[config.mk]
export PLATFORM = asap7
export DESIGN_NAME = alu_operand_loader_flat
export DESIGN_NICKNAME = d
export VERILOG_FILES = /design/src/rtl/alu_operand_loader_if.sv /design/src/rtl/alu_operand_loader.sv /design/src/flat_wrapper.sv
export SDC_FILE = /design/constraint.sdc
export NUM_CORES = 1
export LEC_CHECK = 0
export BUFFER_PORTS_ARGS = -buffer_cell BUFx2_ASAP7_75t_R
export CAP_MARGIN = 30
export CORE_MARGIN = 1
export CORE_UTILIZATION = 56
export CORNER = BC
export DETAILED_ROUTE_END_ITERATION = 8
export PLACE_DENSITY = 0.85
export SLEW_MARGIN = 20
export SYNTH_ARGS = -nofsm -noshare
export SYNTH_HDL_FRONTEND = slang
export SYNTH_SLANG_ARGS = --single-unit
[constraint.sdc]
# times in ps, capacitances in fF
create_clock -name i_clk -period 310 [get_ports i_clk]
set_input_delay 15.5 -clock i_clk [delete_from_list [all_inputs] [get_ports i_clk]]
set_output_delay 15.5 -clock i_clk [all_outputs]
set_load 1 [all_outputs]
[src/rtl/alu_operand_loader_if.sv]
// alu_operand_loader_if: switch/button inputs, ALU result input and registered ALU-side outputs of the loader.
interface alu_operand_loader_if #(
    parameter int DATA_BUS   = 8,
    parameter int OPCODE_BUS = 6
);
    logic [DATA_BUS-1:0]   i_sw;
    logic                  i_btn_a;
    logic                  i_btn_b;
    logic                  i_btn_op;
    logic [DATA_BUS-1:0]   i_alu_out;
    logic [DATA_BUS-1:0]   o_op1;
    logic [DATA_BUS-1:0]   o_op2;
    logic [OPCODE_BUS-1:0] o_opcode;
    logic [DATA_BUS-1:0]   o_result;
    logic                  o_valid;
    logic [1:0]            o_state;

    modport master (
        output i_sw, i_btn_a, i_btn_b, i_btn_op, i_alu_out,
        input  o_op1, o_op2, o_opcode, o_result, o_valid, o_state
    );

    modport slave (
        input  i_sw, i_btn_a, i_btn_b, i_btn_op, i_alu_out,
        output o_op1, o_op2, o_opcode, o_result, o_valid, o_state
    );
endinterface

[src/rtl/alu_operand_loader.sv]
// alu_operand_loader: button-sequenced OP1/OP2/OPCODE loader with result capture for the board ALU.
// Optional per-button debouncer enabled by defining LOADER_DEBOUNCE_EN.
module alu_operand_loader #(
    parameter int DATA_BUS        = 8,
    parameter int OPCODE_BUS      = 6,
    parameter int DEBOUNCE_CYCLES = 4
) (
    input logic                 i_clk,
    input logic                 i_rst,
    alu_operand_loader_if.slave bus
);
    typedef enum logic [1:0] {
        WAIT_A  = 2'd0,
        WAIT_B  = 2'd1,
        WAIT_OP = 2'd2,
        CAPTURE = 2'd3
    } state_t;

    if (DEBOUNCE_CYCLES < 1) begin : g_bad_cfg
        $error("DEBOUNCE_CYCLES must be at least 1");
    end

    logic [2:0]            w_btn;
    logic [2:0]            w_level;
    logic [2:0]            w_pulse;
    logic [2:0]            r_sync1;
    logic [2:0]            r_sync2;
    logic [2:0]            r_prev;
    state_t                r_state;
    logic [DATA_BUS-1:0]   r_op1;
    logic [DATA_BUS-1:0]   r_op2;
    logic [OPCODE_BUS-1:0] r_opcode;
    logic [DATA_BUS-1:0]   r_result;
    logic                  r_valid;

    assign w_btn   = {bus.i_btn_op, bus.i_btn_b, bus.i_btn_a};
    assign w_pulse = w_level & ~r_prev;

    // Flops reset high so a button held through reset needs a release before it counts.
    always_ff @(posedge i_clk) begin
        if (i_rst) begin
            r_sync1 <= '1;
            r_sync2 <= '1;
            r_prev  <= '1;
        end else begin
            r_sync1 <= w_btn;
            r_sync2 <= r_sync1;
            r_prev  <= w_level;
        end
    end

`ifdef LOADER_DEBOUNCE_EN
    localparam int CW = $clog2(DEBOUNCE_CYCLES + 1);
    logic [2:0]    r_deb;
    logic [CW-1:0] r_cnt [3];

    // Level flips only after the synchronized input has disagreed for DEBOUNCE_CYCLES edges.
    always_ff @(posedge i_clk) begin
        for (int i = 0; i < 3; i++) begin
            if (i_rst) begin
                r_deb[i] <= 1'b1;
                r_cnt[i] <= '0;
            end else if (r_sync2[i] == r_deb[i]) begin
                r_cnt[i] <= '0;
            end else if (r_cnt[i] == CW'(DEBOUNCE_CYCLES - 1)) begin
                r_deb[i] <= r_sync2[i];
                r_cnt[i] <= '0;
            end else begin
                r_cnt[i] <= r_cnt[i] + CW'(1);
            end
        end
    end

    assign w_level = r_deb;
`else
    assign w_level = r_sync2;
`endif

    // Only the pulse matching the current state is acted on; all others fall away.
    always_ff @(posedge i_clk) begin
        if (i_rst) begin
            r_state  <= WAIT_A;
            r_op1    <= '0;
            r_op2    <= '0;
            r_opcode <= '0;
            r_result <= '0;
            r_valid  <= 1'b0;
        end else begin
            case (r_state)
                WAIT_A: if (w_pulse[0]) begin
                    r_op1   <= bus.i_sw;
                    r_valid <= 1'b0;
                    r_state <= WAIT_B;
                end
                WAIT_B: if (w_pulse[1]) begin
                    r_op2   <= bus.i_sw;
                    r_state <= WAIT_OP;
                end
                WAIT_OP: if (w_pulse[2]) begin
                    r_opcode <= bus.i_sw[OPCODE_BUS-1:0];
                    r_state  <= CAPTURE;
                end
                CAPTURE: begin
                    r_result <= bus.i_alu_out;
                    r_valid  <= 1'b1;
                    r_state  <= WAIT_A;
                end
            endcase
        end
    end

    assign bus.o_op1    = r_op1;
    assign bus.o_op2    = r_op2;
    assign bus.o_opcode = r_opcode;
    assign bus.o_result = r_result;
    assign bus.o_valid  = r_valid;
    assign bus.o_state  = r_state;
endmodule
[src/flat_wrapper.sv]
// flat-port wrapper written by rule: the top's interface ports become plain ports
module alu_operand_loader_flat 
#(
    parameter int DATA_BUS        = 8,
    parameter int OPCODE_BUS      = 6,
    parameter int DEBOUNCE_CYCLES = 4
)
  (i_clk, i_rst, bus_i_sw, bus_i_btn_a, bus_i_btn_b, bus_i_btn_op, bus_i_alu_out, bus_o_op1, bus_o_op2, bus_o_opcode, bus_o_result, bus_o_valid, bus_o_state);
  alu_operand_loader_if #(.DATA_BUS(DATA_BUS), .OPCODE_BUS(OPCODE_BUS)) bus_i ();
  input logic i_clk;
  input logic i_rst;
  input wire logic [$bits(bus_i.i_sw)-1:0] bus_i_sw;
  input wire logic [$bits(bus_i.i_btn_a)-1:0] bus_i_btn_a;
  input wire logic [$bits(bus_i.i_btn_b)-1:0] bus_i_btn_b;
  input wire logic [$bits(bus_i.i_btn_op)-1:0] bus_i_btn_op;
  input wire logic [$bits(bus_i.i_alu_out)-1:0] bus_i_alu_out;
  output wire logic [$bits(bus_i.o_op1)-1:0] bus_o_op1;
  output wire logic [$bits(bus_i.o_op2)-1:0] bus_o_op2;
  output wire logic [$bits(bus_i.o_opcode)-1:0] bus_o_opcode;
  output wire logic [$bits(bus_i.o_result)-1:0] bus_o_result;
  output wire logic [$bits(bus_i.o_valid)-1:0] bus_o_valid;
  output wire logic [$bits(bus_i.o_state)-1:0] bus_o_state;
  assign bus_i.i_sw = bus_i_sw;
  assign bus_i.i_btn_a = bus_i_btn_a;
  assign bus_i.i_btn_b = bus_i_btn_b;
  assign bus_i.i_btn_op = bus_i_btn_op;
  assign bus_i.i_alu_out = bus_i_alu_out;
  assign bus_o_op1 = bus_i.o_op1;
  assign bus_o_op2 = bus_i.o_op2;
  assign bus_o_opcode = bus_i.o_opcode;
  assign bus_o_result = bus_i.o_result;
  assign bus_o_valid = bus_i.o_valid;
  assign bus_o_state = bus_i.o_state;
  alu_operand_loader #(.DATA_BUS(DATA_BUS), .OPCODE_BUS(OPCODE_BUS), .DEBOUNCE_CYCLES(DEBOUNCE_CYCLES)) u_core (.i_clk(i_clk), .i_rst(i_rst), .bus(bus_i));
endmodule
==> results.ini, run 1 <==
[timing]
period_share=0.568
finalMaxSlewViolations=0
setup_viol=0
fmax_mhz=5680
fin_crit_ps=176
fin_skew_ps=3.76
rsz0062_at_grt=no
worst_pin_slew_ps=167
relSlewSlack=0.477
finalSetupTns_ps=0
final_hold_viol_count=0

[power_and_ir_drop]
irDropWorstVdd_mv=2.48
p_leak_nw=18.9
power_density_nw_per_um2=11600

[die]
rows=24
die_area_um2=74.0
io_pins=54
die_y_um=8.61
initial_core_util=0.577
core-area_um2=42.3
die_w_um=8.61

[final_layout]
synthToLayoutAreaGrowth_pct=24.2
layout.nets=259
antenna_cells=0
final_area_um2=30.4
utilization=0.717
drive_above_1_share=0.502

[clock_network]
clockBufferDepth=2
h-tree-depth=2
clk_latency_ps=40
cts_setup_buffers=0
cts_hold_buf=16
cts_resized=0
clock_sinks=42
clk_pin_slew_ps=28
cts_made_buffers=5
root_buffer=BUFx2
cts_tree=built

[setup_path]
worstPathMaxFanout=17
end_kind=register
required_ps=342
arrival_ps=208
worstSetupPathType=reg -> reg
worstSetupStartpointType=register

[detailed_routing]
ant_nets=0
drt-vias-per-instance=6.32
post_drt_wl_per_cell_um=1.59
drt-total-wl_um=456
drtIter0Drc=33
route.detailed.drc=0
num_vias=1815
drt-pass1-iter-count=2

[placed_design]
portBuffers=53
place_area_um2=28.4
gp_congestion=0.508
hpwl_um=322

[synthesis]
ys_top_cells_by_area=DFFHQNx1 50%, OA211x2 15%, OR5x1 11%, INVx1 6.8%, NAND2x1 5.0%
yosysTopAreaCell=DFFHQNx1
syn_nets=195
synth_seq_cells=42
synth_area_um2=24.4
ys_seq_area_frac=0.501
yosysTopAreaCellShare=0.501
avgSynthCellArea_um2=0.140
yosys_warnings=1
netlist_instances=174
ys_types=19

[flow_run]
cap_violations=0

[global_routing]
grt_usage=0.0793
grt_first_pass_wirelength_um=739
overflow=0
grt_pass1_vias=1644
grt_max_degree=39

[hold_path]
worst_hold_path_type=in -> reg

[status]
status=complete, no violations

area by class of cell:
cell class,instances,area (um2)
Clock buffer,8,0.787
Fill cell,209,12.0
Inverter,40,1.88
Multi-Input combinational cell,80,9.01
Sequential cell,42,12.2
Tap cell,48,1.40
Timing Repair Buffer,69,5.03
stage by stage:
step	setup slack (ps)	total power, mW	hold slack (ps)	instances
3_5_place_dp	134	0.238	27.5	263
5_1_grt	128	0.361	2.77	287
3_3_place_gp	135	0.238	26.8	263
2_1_floorplan	166	0.230	10.2	174
6_report	134	0.354	4.03	287
4_1_cts	134	0.354	3.83	287
Yosys cell counts:
library cell and instances:
DFFHQNx1 42, INVx1 38, OA211x2 31, OR5x1 22
NAND2x1 14, BUFx2 7, OR2x2 4, AND2x2 2
AND4x1 2, BUFx4f 2, BUFx6f 2, AND3x4 1
AO31x2 1, AOI21x1 1, BUFx12f 1, INVx3 1
INVx8 1, OA21x2 1, OA31x2 1
kinds of logic (layout without fill, tap and decap cells):
kind of cell           Yosys count  after routing  synth area share
flip-flops                      42             42             0.501
AND/OR/NAND/NOR                 45             45             0.193
AO/OA/AOI/OAI                   35             35             0.175
buffers and inverters           52            117             0.130
cells in the final DEF, fill, tap and decap left out, drive strengths merged:
master	netlist	layout
AND4	2	2
OR5	22	22
NAND2	14	14
AOI21	1	1
OA211	31	31
OA31	1	1
AND3	1	1
AND2	2	2
BUF	12	77
OA21	1	1
DFFHQN	42	42
INV	40	40
AO31	1	1
OR2	4	4
worst max-delay path, stage by stage (launching register included):
cell	delay [ps]
DFFHQNx1	68
INVx3	28
AND4x1	43
OA211x2	27
metal layers:
metal / vias up / track usage / routed length [um]
M1: 736 / - / -
M2: 940 / 0.160 / 176
M3: 94 / 0.149 / 216
M4: 45 / 0.0368 / 35
M5: 0 / 0.0420 / 27
M6: 0 / 0 / 0
M7: - / 0 / 0
worst paths after layout:
| check | startpoint | end | slack, ps | depth (start not counted) |
|---|---|---|---|---|
| worst max register to register | u_core.bus.o_state[0] | u_core.bus.o_op2[2] | 134 | 3 |
| worst min register to register | u_core.r_sync1[1] | u_core.r_sync2[1] | 31 | 1 |
| worst max-delay path | u_core.bus.o_state[0] | u_core.bus.o_op2[2] | 134 | 3 |
| worst min-delay path | i_rst | u_core.r_sync1[1] | 4 | 3 |
report_power, final:
group          switching [mW]  total [mW]  internal (mW)
sequential            0.00324       0.210          0.206
combinational          0.0111      0.0245         0.0133
clock                  0.0640       0.119         0.0554
total                  0.0784       0.354          0.275
flip-flops by register name, summed over array words and instances (netlist names):
| name | count |
|---|---|
| u_core.bus.o_opcode | 6 |
| u_core.bus.o_op2 | 8 |
| u_core.bus.o_state | 2 |
| u_core.r_sync2 | 3 |
| u_core.bus.o_result | 8 |
| u_core.r_prev | 3 |
| u_core.r_sync1 | 3 |
| u_core.bus.o_valid | 1 |
| u_core.bus.o_op1 | 8 |
Note: power is estimated with default switching activity, not from simulation.
==> run 2, diff against run 1 <==
Settings changed: CORE_UTILIZATION 56 to 47, PLACE_DENSITY 0.85 to 0.77.
Clock period 310 ps to 140 ps, I/O delays scaled along.
==> run 2 against run 1 <==
The flow now finishes with violations (setup timing). Design area up 8.9%. Sequential power up 120%. Clock power up 120%. Critical path depth up 1. Power up 130%. Core utilization down 6.1 points. Worst setup slack worse by 130 ps. Register-to-register slack worse by 130 ps. Sequential share of layout area down 3.3 points. Combinational power rose to 2.9 times the previous value. Non-clock buffer count up 27. Critical path type unchanged. Critical endpoint is now u_core.bus.o_result[7]. Highest routed layer unchanged.
==> results.ini, run 2 (same netlist as run 1, synthesis figures left out) <==
[timing]
relSlewSlack=0.883
fin_skew_ps=3.81
rsz0062_at_grt=yes
setup_viol=6
period_share=1.00
postLayoutSetupSlackWorst_ps=-0.484
final_hold_viol_count=0
worst_pin_slew_ps=37.4
finalMaxSlewViolations=0
fmax_mhz=7120
finalSetupTns_ps=-1.16
fin_crit_ps=140

[detailed_routing]
route.detailed.drc=0
ant_nets=0
num_vias=1917
top_layer_used=M5
drt-vias-per-instance=6.03
drt-total-wl_um=486
post_drt_wl_per_cell_um=1.53
wl_m2_um=182
wl_m4_um=41
drtIter0Drc=70
drt-pass1-iter-count=3
route.m3.wl_um=234

[final_layout]
multiInputGateArea_um2=9.07
nFillCells=270
final_cell_mix=83 x BUFx2, 42 x DFFHQNx1, 38 x INVx1, 31 x OA211x2, 22 x OR5x1
regArea_um2=12.2
final_common_cell=BUFx2
layout.nets=286
synthToLayoutAreaGrowth_pct=35.3
final_area_um2=33.1
instances_no_fill=318
antenna_cells=0
drive_above_1_share=0.560

[hold_path]
worst_hold_path_type=in -> reg
min_path_cells=4

[clock_network]
clockBufferDepth=2
h-tree-depth=2
clk_pin_slew_ps=28
root_buffer=BUFx2
clock_sinks=42
clk_latency_ps=40
cts_made_buffers=5
cts_tree=built

[setup_path]
worstPathCellList=BUFx6f, OR2x4, NAND2x1, OA211x2
path_buf_inv=1
required_ps=172
cp_num_cells=4
path_delay_family=simple AND/OR/NAND/NOR gates
worstPathMaxFanout=17
reg2reg_depth=4
worstSetupPathType=reg -> reg
cpPeakStageDelay_ps=45
slowest_stage=DFFHQNx1
end_kind=register
worstSetupStartpointType=register
arrival_ps=173

[placed_design]
gp_congestion=0.503
portBuffers=53
dp.cells=280
place_area_um2=29.8
hpwl_um=339

[power_and_ir_drop]
irDropWorstVdd_mv=4.81
power_uw=799
power_density_nw_per_um2=24200
p_leak_nw=21.9

[die]
initial_core_util=0.485
io_pins=54
die_area_um2=84.8
rows=26
die_w_um=9.21
die_y_um=9.21
core-area_um2=50.4

[global_routing]
grt_usage=0.0715
grt_first_pass_wirelength_um=772
grt_pass1_vias=1780
grt_max_degree=39
overflow=0

[flow_run]
cap_violations=0

[status]
status=finished with violations
failed_checks=setup timing

## run 2: changes by cell type in the layout (fill, tap and decap cells not counted), sizes merged
cell,change
BUF,+27
## run 2: worst paths after layout
check                      endpoint             startpoint  slack (ps)
max          u_core.bus.o_result[7]  u_core.bus.o_state[1]        -0.5
min               u_core.r_sync1[2]           bus_i_btn_op           2
max reg2reg  u_core.bus.o_result[7]  u_core.bus.o_state[1]        -0.5
min reg2reg       u_core.r_sync2[1]      u_core.r_sync1[1]          31
## run 2: worst register-to-register path: stages, from the launching register on
cell	delay (ps)
DFFHQNx1	45
BUFx6f	19
OR2x4	35
NAND2x1	14
OA211x2	20
## run 2: where the power goes
group          internal [mW]  switching (mW)
Combinational         0.0403          0.0315
Sequential             0.457         0.00369
Clock                  0.123           0.143
## run 2: layout make-up
type,instances,share of cell area
flip-flops and latches,42,0.370
well taps,52,0.0459
inverters,40,0.0569
multi-input cells,80,0.274
clock buffers,8,0.0238
repair buffers,96,0.229
## run 2: repair_timing
item,in CTS,in global routing
setup buffers,0,4
resized for setup,2,3
setup endpoints to repair,10,20
gates cloned,1,0
hold endpoints to repair,12,0
hold buffers,25,0
pin swaps,0,0
## run 2: per-layer routing
layer,global-route usage,vias to the layer above
M7,0,-
M6,0,0
M5,0.0333,0
M4,0.0309,40
M3,0.142,130
M2,0.143,957
M1,-,790
## run 2: through the flow
stage / utilization / hold WS [ps] / setup slack [ps]
2_1_floorplan: - / 1.73 / 0.0648
3_3_place_gp: 0.592 / 18.7 / -2.35
3_5_place_dp: 0.592 / 18.8 / -3.12
4_1_cts: 0.646 / 1.45 / 0.531
5_1_grt: 0.656 / -0.114 / -4.49
6_report: 0.656 / 2.29 / -0.484
==> run 3, diff against run 2 <==
Settings changed: SKIP_CTS_REPAIR_TIMING set to 1.
==> run 3 against run 2 <==
The run still ends with setup timing unresolved. Largest power group unchanged. Fmax grew 0.14%. Clock-buffer cell count unchanged. Critical path depth stayed put. Non-clock buffer count is the same. Die area stayed put. Global-route usage fell by 0.49 points. Highest routed layer unchanged. First-iteration DRC count rose by 10%.
==> results.ini, run 3 (same netlist as run 1, synthesis figures left out) <==
[setup_path]
cpPeakStageDelay_ps=44
worstPathMaxFanout=17
worstSetupStartpointType=register
reg2reg_to=u_core.bus.o_result[1]
worstSetupPathType=reg -> reg
worst_r2r_startpoint=u_core.bus.o_state[1]
worstPathCellList=BUFx6f, OR2x4, NAND2x1, OA211x2
reg2reg_slack_ps=-0.3
reg2reg_depth=4
required_ps=172
slowest_stage=DFFHQNx1
end_kind=register
arrival_ps=172

[die]
die_area_um2=84.8
die_y_um=9.21
initial_core_util=0.485
io_pins=54
die_w_um=9.21
core-area_um2=50.4
rows=26

[placed_design]
gp_congestion=0.503
hpwl_um=339
portBuffers=53
preCtsSetupSlack_ps=-3.12

[global_routing]
grt_max_degree=39
grt_first_pass_wirelength_um=719
grt_pass1_vias=1626
overflow=0
grt_usage=0.0667

[timing]
period_share=1.00
rsz0062_at_grt=yes
fmax_mhz=7130
finalMaxSlewViolations=0
fin_crit_ps=140
finalSetupTns_ps=-0.284
postLayoutSetupSlackWorst_ps=-0.284
final_hold_viol_count=0
worst_pin_slew_ps=37.8
fin_skew_ps=3.74
hold_slack_ps=3.50
setup_viol=1
relSlewSlack=0.882

[clock_network]
clk_latency_ps=40
root_buffer=BUFx2
clockBufferDepth=2
clk_pin_slew_ps=27
cts_tree=built
cts_made_buffers=5
clock_sinks=42
h-tree-depth=2

[final_layout]
final_cell_mix=83 x BUFx2, 42 x DFFHQNx1, 38 x INVx1, 31 x OA211x2, 22 x OR5x1
synthToLayoutAreaGrowth_pct=35.6
layout.nets=286
utilization=0.657
antenna_cells=0
final_common_cell=BUFx2
drive_above_1_share=0.560
multiInputGateArea_um2=9.07
nFillCells=272
regArea_um2=12.2

[status]
failed_checks=setup timing
status=finished with violations

[detailed_routing]
ant_nets=0
drtIter0Drc=77
drt-total-wl_um=478
drt-vias-per-instance=6.11
post_drt_wl_per_cell_um=1.50
route.detailed.drc=0
num_vias=1944
drt-pass1-iter-count=3

[hold_path]
min_path_cells=4
worst_hold_path_type=in -> reg
worstHoldStart=bus_i_btn_a
holdPathEnd=u_core.r_sync1[0]

[flow_run]
cap_violations=0

[power_and_ir_drop]
irDropWorstVdd_mv=5.13
power_density_nw_per_um2=24100
p_leak_nw=22.0

## run 3: changes by cell type in the layout (fill, tap and decap cells not counted)
| cell | previous run | this run |
|---|---|---|
| BUFx3 | 14 | 13 |
| BUFx6f | 5 | 6 |
## run 3: through the flow
step / instances / total power [mW] / instance area (um2)
floorplan: 174 / 0.508 / 24.5
global placement: 280 / 0.533 / 29.8
detailed placement: 280 / 0.534 / 29.8
CTS: 288 / 0.787 / 30.6
global route: 318 / 0.817 / 33.1
finish: 318 / 0.798 / 33.1
## run 3: worst max-delay path by stage
stage,from,end,slack (ps),cells past startpoint
final,u_core.bus.o_state[1],u_core.bus.o_result[1],-0.3,4
after detailed placement,u_core.bus.o_state[1],u_core.bus.o_result[7],-3,4
after global routing,u_core.bus.o_state[1],u_core.bus.o_result[2],-4,4
after CTS,u_core.bus.o_state[1],u_core.bus.o_result[4],-3,4
after floorplan,u_core.bus.o_state[0],u_core.bus.o_opcode[5],0.06,3
after global placement,u_core.bus.o_state[1],u_core.bus.o_result[2],-2,4
## run 3: critical path: cells and delay by family (launching register included)
| kind | cells | cell delay [ps] |
|---|---|---|
| AOI/OAI and AO/OA | 1 | 20 |
| buffers and inverters | 1 | 19 |
| DFF | 1 | 44 |
| and+or+nand+nor | 2 | 45 |
## run 3: per-layer routing
metal | wire (um) | track usage | vias up
M1 | - | - | 790
M2 | 180 | 0.142 | 970
M3 | 229 | 0.123 | 139
M4 | 40 | 0.0300 | 45
M5 | 27 | 0.0333 | 0
M6 | 0 | 0 | 0
M7 | 0 | 0 | -
## run 3: area by class of cell
type,instances,area share
repair buffers,96,0.230
well taps,52,0.0458
multi-input cells,80,0.274
flip-flops and latches,42,0.370
clock buffers,8,0.0238
inverters,40,0.0568
## run 3: report_power, final
group          leakage (nW)  switching, mW  internal, mW
Combinational          14.8         0.0317        0.0409
Sequential             6.63        0.00370         0.457
Clock                 0.576          0.142         0.123
Total                  22.0          0.177         0.621
